===== src/rtl/mul_div_unit_pkg.sv =====
// Shared types for the execute-stage functional units: the functional-unit
// selector, the RV32M multiply/divide opcode, the mul/div FSM states and
// small opcode-classification helpers.
package mul_div_unit_pkg;

    // Functional units reachable from the execute stage.
    typedef enum logic [1:0] {
        FU_ALU    = 2'd0,
        FU_MULDIV = 2'd1,
        FU_LSU    = 2'd2,
        FU_BRANCH = 2'd3
    } fu_t;

    // RV32M operations, encoded in funct3 order.
    typedef enum logic [2:0] {
        MUL    = 3'd0,
        MULH   = 3'd1,
        MULHSU = 3'd2,
        MULHU  = 3'd3,
        DIV    = 3'd4,
        DIVU   = 3'd5,
        REM    = 3'd6,
        REMU   = 3'd7
    } muldiv_op_t;

    // Iterative unit states; exported on the debug port.
    typedef enum logic [1:0] {
        IDLE = 2'd0,
        ITER = 2'd1,
        FIX  = 2'd2,
        DONE = 2'd3
    } muldiv_state_t;

    // Acceptance cycle to first cycle with a valid result.
    localparam int MULDIV_LATENCY = 34;

    // rs1 is interpreted as a signed value.
    function automatic logic op_signed_a(input muldiv_op_t op);
        return op inside {MUL, MULH, MULHSU, DIV, REM};
    endfunction

    // rs2 is interpreted as a signed value.
    function automatic logic op_signed_b(input muldiv_op_t op);
        return op inside {MUL, MULH, DIV, REM};
    endfunction

    // Divide-class operation (quotient or remainder).
    function automatic logic op_is_div(input muldiv_op_t op);
        return op inside {DIV, DIVU, REM, REMU};
    endfunction

    // Remainder-producing operation.
    function automatic logic op_is_rem(input muldiv_op_t op);
        return op inside {REM, REMU};
    endfunction

endpackage


===== src/rtl/mul_div_unit.sv =====
// Iterative RV32M multiply/divide unit. One 33-bit add/sub datapath is
// shared by shift-add multiplication and restoring division, sequenced
// over XLEN iterations, followed by a sign-fixup cycle.
//
// Handshake: a request is taken on a rising edge where reqValid && reqReady
// (and no flush); a response is taken on a rising edge where
// respValid && respReady. reqReady depends on state only; respValid,
// respRd and respVal are registered and held until the response is taken.
module mul_div_unit
    import mul_div_unit_pkg::*;
#(
    parameter int XLEN = 32
) (
    input  logic            clk,
    input  logic            rst,
    input  logic            reqValid,
    output logic            reqReady,
    input  muldiv_op_t      reqOp,
    input  logic [XLEN-1:0] reqS1,
    input  logic [XLEN-1:0] reqS2,
    input  logic [4:0]      reqRd,
    input  logic            flush,
    output logic            respValid,
    input  logic            respReady,
    output logic [4:0]      respRd,
    output logic [XLEN-1:0] respVal,
    output logic            busy,
    output muldiv_state_t   dbgState
);

    localparam logic [5:0]        CNT_LAST = 6'(XLEN - 1);
    localparam logic [XLEN-1:0]   INT_MIN  = {1'b1, {(XLEN-1){1'b0}}};
    localparam logic [2*XLEN-1:0] ONE_W    = {{(2*XLEN-1){1'b0}}, 1'b1};

    muldiv_state_t     r_state;
    muldiv_state_t     w_next_state;
    muldiv_op_t        r_op;
    logic [4:0]        r_rd;
    logic              r_neg_a;
    logic              r_neg_b;
    logic [5:0]        r_cnt;
    logic [2*XLEN-1:0] r_acc;
    logic [XLEN-1:0]   r_opnd;
    logic              r_resp_valid;
    logic [4:0]        r_resp_rd;
    logic [XLEN-1:0]   r_resp_val;

    logic              w_accept;
    logic              w_req_div;
    logic              w_req_rem;
    logic              w_div0;
    logic              w_ovf;
    logic              w_special;
    logic [XLEN-1:0]   w_special_val;
    logic              w_neg_a;
    logic              w_neg_b;
    logic [XLEN-1:0]   w_abs_a;
    logic [XLEN-1:0]   w_abs_b;

    logic              w_is_div;
    logic [XLEN:0]     w_add_a;
    logic [XLEN:0]     w_add_b;
    logic [XLEN+1:0]   w_sum;
    logic [2*XLEN-1:0] w_acc_next;

    logic [2*XLEN-1:0] w_fix_in;
    logic [2*XLEN-1:0] w_fix_neg;
    logic [2*XLEN-1:0] w_fix_val;
    logic              w_fix_negate;
    logic [XLEN-1:0]   w_result;

    assign reqReady  = (r_state == IDLE);
    assign busy      = (r_state != IDLE);
    assign dbgState  = r_state;
    assign respValid = r_resp_valid;
    assign respRd    = r_resp_rd;
    assign respVal   = r_resp_val;

    // Request decode: sign flags, operand magnitudes and the two divide
    // cases that are answered immediately without iterating.
    always_comb begin
        w_req_div     = op_is_div(reqOp);
        w_req_rem     = op_is_rem(reqOp);
        w_neg_a       = op_signed_a(reqOp) && reqS1[XLEN-1];
        w_neg_b       = op_signed_b(reqOp) && reqS2[XLEN-1];
        w_abs_a       = w_neg_a ? -reqS1 : reqS1;
        w_abs_b       = w_neg_b ? -reqS2 : reqS2;
        w_div0        = w_req_div && (reqS2 == '0);
        w_ovf         = (reqOp == DIV || reqOp == REM) &&
                        (reqS1 == INT_MIN) && (reqS2 == '1);
        w_special     = w_div0 || w_ovf;
        w_special_val = '0;
        if (w_div0)
            w_special_val = w_req_rem ? reqS1 : '1;
        else if (w_ovf)
            w_special_val = w_req_rem ? '0 : INT_MIN;
    end

    // Shared iteration datapath. Multiply: acc = {hi, multiplier}, add the
    // multiplicand into hi when the LSB is set, then shift right with the
    // carry. Divide: acc = {rem, dividend}, shift left and trial-subtract;
    // carry-out of rem + ~divisor + 1 means the result is non-negative.
    always_comb begin
        w_is_div = op_is_div(r_op);
        w_add_a  = w_is_div ? r_acc[2*XLEN-1:XLEN-1] : {1'b0, r_acc[2*XLEN-1:XLEN]};
        w_add_b  = w_is_div ? ~{1'b0, r_opnd} : {1'b0, r_opnd};
        w_sum    = {1'b0, w_add_a} + {1'b0, w_add_b} + {{(XLEN+1){1'b0}}, w_is_div};
        if (w_is_div) begin
            if (w_sum[XLEN+1])
                w_acc_next = {w_sum[XLEN-1:0], r_acc[XLEN-2:0], 1'b1};
            else
                w_acc_next = {r_acc[2*XLEN-2:0], 1'b0};
        end else begin
            if (r_acc[0])
                w_acc_next = {w_sum[XLEN:0], r_acc[XLEN-1:1]};
            else
                w_acc_next = {1'b0, r_acc[2*XLEN-1:1]};
        end
    end

    // Sign fixup and result selection, through one 2*XLEN negation stage.
    always_comb begin
        w_fix_in     = r_acc;
        w_fix_negate = r_neg_a ^ r_neg_b;
        if (op_is_rem(r_op)) begin
            w_fix_in     = {{XLEN{1'b0}}, r_acc[2*XLEN-1:XLEN]};
            w_fix_negate = r_neg_a;
        end else if (op_is_div(r_op)) begin
            w_fix_in     = {{XLEN{1'b0}}, r_acc[XLEN-1:0]};
        end
        w_fix_neg = ~w_fix_in + ONE_W;
        w_fix_val = w_fix_negate ? w_fix_neg : w_fix_in;
        case (r_op)
            MULH, MULHSU, MULHU: w_result = w_fix_val[2*XLEN-1:XLEN];
            default:             w_result = w_fix_val[XLEN-1:0];
        endcase
    end

    // Next-state logic; flush overrides every transition and blocks acceptance.
    always_comb begin
        w_next_state = r_state;
        w_accept     = 1'b0;
        case (r_state)
            IDLE: begin
                if (reqValid) begin
                    w_accept     = 1'b1;
                    w_next_state = w_special ? DONE : ITER;
                end
            end
            ITER:    if (r_cnt == CNT_LAST) w_next_state = FIX;
            FIX:     w_next_state = DONE;
            DONE:    if (respReady) w_next_state = IDLE;
            default: w_next_state = IDLE;
        endcase
        if (flush) begin
            w_next_state = IDLE;
            w_accept     = 1'b0;
        end
    end

    // State register.
    always_ff @(posedge clk) begin
        if (!rst)
            r_state <= IDLE;
        else
            r_state <= w_next_state;
    end

    // Operand latching, iteration, and registered response.
    always_ff @(posedge clk) begin
        if (!rst) begin
            r_cnt        <= '0;
            r_resp_valid <= 1'b0;
            r_resp_rd    <= '0;
            r_resp_val   <= '0;
        end else if (flush) begin
            r_cnt        <= '0;
            r_resp_valid <= 1'b0;
        end else begin
            case (r_state)
                IDLE: begin
                    if (w_accept) begin
                        r_op    <= reqOp;
                        r_rd    <= reqRd;
                        r_neg_a <= w_neg_a;
                        r_neg_b <= w_neg_b;
                        r_cnt   <= '0;
                        r_opnd  <= w_abs_b;
                        r_acc   <= {{XLEN{1'b0}}, w_abs_a};
                        if (w_special) begin
                            r_resp_valid <= 1'b1;
                            r_resp_rd    <= reqRd;
                            r_resp_val   <= w_special_val;
                        end
                    end
                end
                ITER: begin
                    r_acc <= w_acc_next;
                    r_cnt <= r_cnt + 6'd1;
                end
                FIX: begin
                    r_resp_valid <= 1'b1;
                    r_resp_rd    <= r_rd;
                    r_resp_val   <= w_result;
                end
                DONE: begin
                    if (respReady)
                        r_resp_valid <= 1'b0;
                end
                default: ;
            endcase
        end
    end

endmodule

===== config.mk =====
export PLATFORM = asap7
export DESIGN_NAME = mul_div_unit
export DESIGN_NICKNAME = d
export VERILOG_FILES = /design/src/rtl/mul_div_unit_pkg.sv /design/src/rtl/mul_div_unit.sv
export SDC_FILE = /design/constraint.sdc
export NUM_CORES = 1
export LEC_CHECK = 0
export ABC_AREA = 1
export BUFFER_PORTS_ARGS = -buffer_cell BUFx2_ASAP7_75t_R
export CELL_PAD_IN_SITES_DETAIL_PLACEMENT = 1
export CELL_PAD_IN_SITES_GLOBAL_PLACEMENT = 1
export CORE_ASPECT_RATIO = 1.5
export CORE_MARGIN = 2
export CORE_UTILIZATION = 44
export CORNER = TC
export DETAILED_ROUTE_END_ITERATION = 8
export GPL_TIMING_DRIVEN = 0
export PLACE_DENSITY = 0.78
export SETUP_SLACK_MARGIN = 40.0
export SLEW_MARGIN = 5
export SYNTH_ARGS = -nofsm -noshare
export SYNTH_HDL_FRONTEND = slang
export SYNTH_SLANG_ARGS = --single-unit

===== constraint.sdc =====
# times in ps, capacitances in fF
create_clock -name clk -period 594 [get_ports clk]
set_clock_uncertainty 20 [all_clocks]
set_input_delay 59.4 -clock clk [delete_from_list [all_inputs] [get_ports clk]]
set_output_delay 59.4 -clock clk [all_outputs]
set_load 0.5 [all_outputs]

==> flow_summary.yaml, run 1 <==
global_routing:
  first_global_vias: 21900
  grt_max_degree: 17
  grt_pass1_wl_mm: 13.0
  grt.total_usage_pct: 12.7
  grt_overflow: 0
placed_design:
  post-place-cells: 2878
  port_buffers: 117
  dp_hpwl_mm: 7.81
  place.gp.congestion: 0.660
final_layout:
  fillers: 4561
  drive_gt1_share_pct: 25.2
  nNetsFinal: 2785
  fin_cells: 2944
  post-route-util_pct: 48.8
  diodes: 0
  area_growth_pct: 9.42
setup_path:
  worstPathArrival_ps: 589
  max_stage_delay_ps: 60
  crit_chain: "BUFx12f -> NOR2x2 -> BUFx3 -> BUFx3 -> NOR2x1 -> XOR2x2 -> INVx1 -> BUFx2 -> BUFx2 -> AO21x1 -> NAND3x1 -> AO21x1 -> OAI21x1 -> AOI21x1"
  cp-end-kind: "flip-flop"
  critPathKind: "reg -> reg"
  worstPathMaxFanout: 10
  cp_slowest_cell: "DFFHQNx1"
  critPathLaunchType: "flip-flop"
  cp.required_ps: 641
timing:
  setup_tns_ps: 0
  worst_slew_pin_slew_ps: 122
  hold_viol_final: 0
  fin_crit_ps: 542
  fmax_mhz: 1850
  finalSetupViolations: 0
  layout_worst_path_cycle_share_pct: 91.2
  rsz0062_at_grt: "true"
  slew_violations: 0
  slew-limit-headroom_pct: 61.9
logic_synthesis:
  synthTopCellsByArea: "DFFHQNx1, NOR2x1, OAI21x1, AOI21x1, NAND2x1"
  synth_common_cells: "NOR2x1, INVx1, NAND2x1"
  synth_fa_ha_area_share_pct: 0.171
  async_reset_ff_share_pct: 0
  post_synth_num_cell_types: 38
  synth-seq-cells: 152
  netlist_area_um2: 273
  synth-xor-area-share_pct: 9.69
  yosysWarnings: 1
  syn_nets: 2615
  synthSimpleGateAreaFrac_pct: 30.4
  yosys.area.top_type_share_pct: 16.2
  netlist_instances: 2537
  avgSynthCellArea_um2: 0.108
  yosys_most_used_dff: "DFFHQNx1"
  synth_compound_area_share_pct: 34.8
  synth_comb_area_leader: "compound AO/OA/AOI/OAI gates"
  yosysTopAreaCell: "DFFHQNx1"
  synth_seq_area_share_pct: 16.2
  yosysMostFrequentCell: "NOR2x1"
clock_tree:
  clkLatencyLatePin_ps: 84
  cts_sinks: 152
  cts_tree: "done"
  cts-root-buf: "BUFx8"
  clk_path_buf_depth: 2
  numCtsBuffers: 17
  path_clk_slew_ps: 14
  h-tree-depth: 4
floorplanning:
  boundaryPins: 119
  num_rows: 112
  die_w_um: 24.3
  die-height_um: 34.5
  die-area_um2: 840
  initial_core_util_pct: 44.6
  core_um2: 612
drt:
  wl_m2_mm: 2.76
  antenna_left: 0
  totalWireLength_mm: 9.01
  drt_iter0_markers: 254
  wl_m3_mm: 5.18
  routed_via_density: 7.74
  dr.pass1.iters: 4
  wl_m4_um: 526
  drc_errors: 0
  routedWlPerCell_um: 3.06
  vias: 22800
power_and_ir_drop:
  leakagePower_uw: 0.258
  p_per_area_nw_per_um2: 8210
  p_total_uw: 2450
  ir_worst_vdd_mv: 3.52
flow_run:
  max-cap-violations: 0
status:
  status: "finished, final reports clean"
hold_path:
  hold_class: "in -> reg"
==> worst max-delay path, delay by kind of cell, from the launching register on <==
kind | cells | cell delay (ps)
flops | 1 | 60
buf+inv | 6 | 217
simple gates | 3 | 69
xor+xnor | 1 | 46
compound gates | 4 | 90
==> flip-flops by register name, indices dropped and copies added (netlist names), 2 cells and up <==
signal,cells
respRd,5
r_opnd,32
dbgState,2
respVal,32
r_rd,5
r_cnt,6
r_acc,64
r_op,3
==> logic make-up (layout without fill, tap and decap cells) <==
logic type | count (synthesis) | count (layout)
buffers and inverters | 429 | 612
xor gates and xnor gates | 165 | 165
and+or+nand+nor | 907 | 907
AOI/OAI and AO/OA | 881 | 881
DFF | 152 | 152
adders and majority gates | 3 | 3
==> layout by cell type (no fill, tap or decap), types with 5 or more instances in the layout <==
cell type	Yosys	final
AND2x2	101	101
AND3x1	42	42
AND4x1	18	18
AO21x1	263	263
AOI211x1	5	5
AOI21x1	223	223
AOI22x1	25	25
BUFx16f	0	16
BUFx2	98	248
BUFx3	10	11
BUFx6f	6	6
DFFHQNx1	152	152
INVx1	307	306
INVx6	0	5
NAND2x1	285	285
NAND3x1	32	32
NOR2x1	372	372
NOR3x1	7	7
OA21x2	95	95
OAI21x1	258	258
OR2x2	7	7
OR3x1	28	28
XNOR2x2	29	29
XOR2x2	136	136
==> cell type report <==
cell class / count / area, um^2 / area share (%)
clock inverters: 10 / 1.55 / 0.517
multi-input cells: 1956 / 205 / 68.6
well taps: 224 / 6.53 / 2.19
clock buffers: 22 / 6.62 / 2.22
inverters: 310 / 13.7 / 4.59
plain buffers: 119 / 10.1 / 3.37
repair buffers: 151 / 11.0 / 3.68
flip-flops and latches: 152 / 44.3 / 14.8
==> where the power goes <==
group          leakage (uW)  total (uW)  switching (uW)  internal [uW]
sequential           0.0342         460            69.2            391
combinational         0.212        1590             963            623
clock                0.0119         405             157            249
==> path summary, 6_finish.rpt <==
path	from	end	slack, ps	cells past startpoint
worst max register to register	r_op[2]$_DFFE_PP_	respVal[24]$_SDFFE_PN0P_	52	14
worst max-delay path	r_op[2]$_DFFE_PP_	respVal[24]$_SDFFE_PN0P_	52	14
worst min register to register	r_opnd[18]$_DFFE_PP_	r_opnd[18]$_DFFE_PP_	34	1
worst min-delay path	reqS1[16]	respVal[16]$_SDFFE_PN0P_	6	4
==> per-stage QoR <==
stage               hold slack, ps  worst slack [ps]  area [um^2]
floorplan                     32.0               135          273
global placement              34.3              57.0          288
detailed placement            33.8              56.1          288
CTS                        0.00543              52.3          299
global route                  3.19              37.5          299
finish                        6.17              52.2          299
==> routing by layer <==
metal	part of all wire (%)	vias to the layer above	GRT usage, %
M2	31	12800	22.6
M7	0.055	-	0.0660
M1	-	8625	-
M4	5.8	235	1.59
M6	0.055	2	0.0661
M3	58	1115	31.0
M5	5.9	2	5.18
==> timing repair <==
action,CTS,global route
resized for setup,0,2
setup buffers,0,0
hold buffers,34,0
setup endpoints to repair,0,5
endpoints found under the hold margin,32,0
Power figures use the tool's default switching activity.
==> run 2, diff against run 1 <==
--- a/config.mk
+++ b/config.mk
@@ -13,6 +13,7 @@
 export CORE_MARGIN = 2
 export CORE_UTILIZATION = 44
 export CORNER = TC
+export CTS_BUF_LIST = BUFx16f_ASAP7_75t_R
 export DETAILED_ROUTE_END_ITERATION = 8
 export GPL_TIMING_DRIVEN = 0
 export PLACE_DENSITY = 0.78
==> flow_summary.yaml, run 2 (synthesis results as in run 1) <==
status:
  status: "finished, final reports clean"
global_routing:
  grt_pass1_wl_mm: 13.0
  grt_overflow: 0
  first_global_vias: 21800
  grt.total_usage_pct: 12.7
  grt_max_degree: 17
timing:
  slew-limit-headroom_pct: 61.6
  fin_crit_ps: 539
  slew_violations: 0
  finalWorstSetupSlack_ps: 54.9
  hold_viol_final: 0
  fmax_mhz: 1850
  finalSetupViolations: 0
  worst_slew_pin_slew_ps: 123
  layout_worst_path_cycle_share_pct: 90.8
  setup_tns_ps: 0
  rsz0062_at_grt: "true"
setup_path:
  crit_start: "r_op[2]$_DFFE_PP_"
  worstPathArrival_ps: 568
  r2r-end: "respVal[24]$_SDFFE_PN0P_"
  crit_chain: "BUFx12f -> NOR2x2 -> BUFx3 -> BUFx3 -> NOR2x1 -> XOR2x2 -> INVx1 -> BUFx2 -> BUFx2 -> AO21x1 -> NAND3x1 -> AO21x1 -> OAI21x1 -> AOI21x1"
  critPathKind: "reg -> reg"
  cp_slowest_cell: "DFFHQNx1"
  r2r_start: "r_op[2]$_DFFE_PP_"
  critPathLaunchType: "flip-flop"
  rr_worst_depth: 14
  worstPathMaxFanout: 10
  cp.required_ps: 623
  reg2reg_setup_slack_ps: 55
  cp-end-kind: "flip-flop"
  max_stage_delay_ps: 60
floorplanning:
  die_w_um: 24.3
  initial_core_util_pct: 44.6
  boundaryPins: 119
  core_um2: 612
  die-area_um2: 840
  die-height_um: 34.5
  num_rows: 112
hold_path:
  min_to: "respVal[18]$_SDFFE_PN0P_"
  hold_depth: 3
  hp-start: "rst"
  hold_class: "in -> reg"
clock_tree:
  post-cts-setup-buffer-count: 0
  path_clk_slew_ps: 14
  cts_tree: "done"
  clkLatencyLatePin_ps: 66
  clk_path_buf_depth: 2
  cts-root-buf: "BUFx16f"
  cts_sinks: 152
  numCtsBuffers: 17
  h-tree-depth: 4
final_layout:
  nNetsFinal: 2762
  fillers: 4554
  mostFrequentLayoutCells: "NOR2x1, INVx1, NAND2x1, AO21x1, OAI21x1"
  top_register: "r_acc"
  multiInputGateArea_um2: 205
  drive_gt1_share_pct: 24.6
  diodes: 0
  seqCellArea_um2: 44.3
  layout_commonest_cell: "NOR2x1"
  largest_reg_flops: 64
  area_growth_pct: 8.68
drt:
  vias: 22600
  routedWlPerCell_um: 3.07
  routed_via_density: 7.74
  wl_m2_mm: 2.75
  dr.pass1.iters: 7
  antenna_left: 0
  wl_m3_mm: 5.16
  drt_iter0_markers: 220
  wl_m4_um: 497
  drc_errors: 0
  totalWireLength_mm: 8.96
power_and_ir_drop:
  ir_worst_vdd_mv: 3.61
  leakagePower_uw: 0.256
  p_per_area_nw_per_um2: 8200
placed_design:
  post-place-ws_ps: 56.1
  place.gp.congestion: 0.660
  port_buffers: 117
  dp_hpwl_mm: 7.81
flow_run:
  max-cap-violations: 0
==> run 2: changes by cell type in the layout (fill, tap and decap cells not counted) <==
cell / before / now
BUFx4f: 3 / 1
BUFx2: 248 / 225
BUFx24: 2 / 0
BUFx8: 1 / 0
INVx2: 3 / 6
BUFx10: 1 / 0
BUFx16f: 16 / 19
==> run 2: power breakdown <==
part | internal (uW) | total, uW | switching (uW)
Combinational | 621 | 1580 | 963
Clock | 231 | 388 | 157
Sequential | 392 | 461 | 69.0
Total | 1240 | 2430 | 1190
==> run 2: worst max-delay path: cells and delay by family (launching register included) <==
kind,cells,cell delay (ps)
simple gates,3,69
xor+xnor,1,46
buf+inv,6,215
flops,1,60
compound gates,4,90
==> run 2: stage by stage <==
stage	total power, uW	instances	area, um^2	hold WS [ps]	utilization [%]
floorplan	1790	2537	273	32.0	-
global placement	2010	2878	288	34.3	47.1
detailed placement	2030	2878	288	33.8	47.1
CTS	2420	2921	297	1.83	48.5
global route	2500	2921	297	10.5	48.5
finish	2430	2921	297	9.76	48.5
==> run 2: what timing repair did <==
action	CTS	global route
gates resized for setup	0	2
hold buffers	11	0
setup endpoints to repair	0	5
endpoints found under the hold margin	11	0
==> run 2: layout make-up <==
| cell class | instances | area share [%] |
|---|---|---|
| inverter | 310 | 4.62 |
| sequential | 152 | 14.9 |
| clock buffer | 19 | 2.05 |
| clock inverter | 13 | 0.580 |
| tap | 224 | 2.20 |
| multi-input combinational | 1956 | 69.1 |
| buffer | 119 | 3.39 |
| timing repair buffer | 128 | 3.14 |
==> run 2: worst max-delay path by stage <==
stage	endpoint	slack [ps]
detailed placement	respVal[3]$_SDFFE_PN0P_	56
global placement	respVal[3]$_SDFFE_PN0P_	57
global route	r_acc[55]$_SDFFCE_PN0P_	39
CTS	r_acc[55]$_SDFFCE_PN0P_	53
floorplan	r_acc[55]$_SDFFCE_PN0P_	135
finish	respVal[24]$_SDFFE_PN0P_	55
==> run 2: per-layer routing <==
metal  GRT usage, %  share of wire [%]
M2             22.6                 31
M3             30.9                 58
M4             1.66                5.5
M5             5.24                6.0
M6           0.0661              0.056
M7           0.0660              0.056
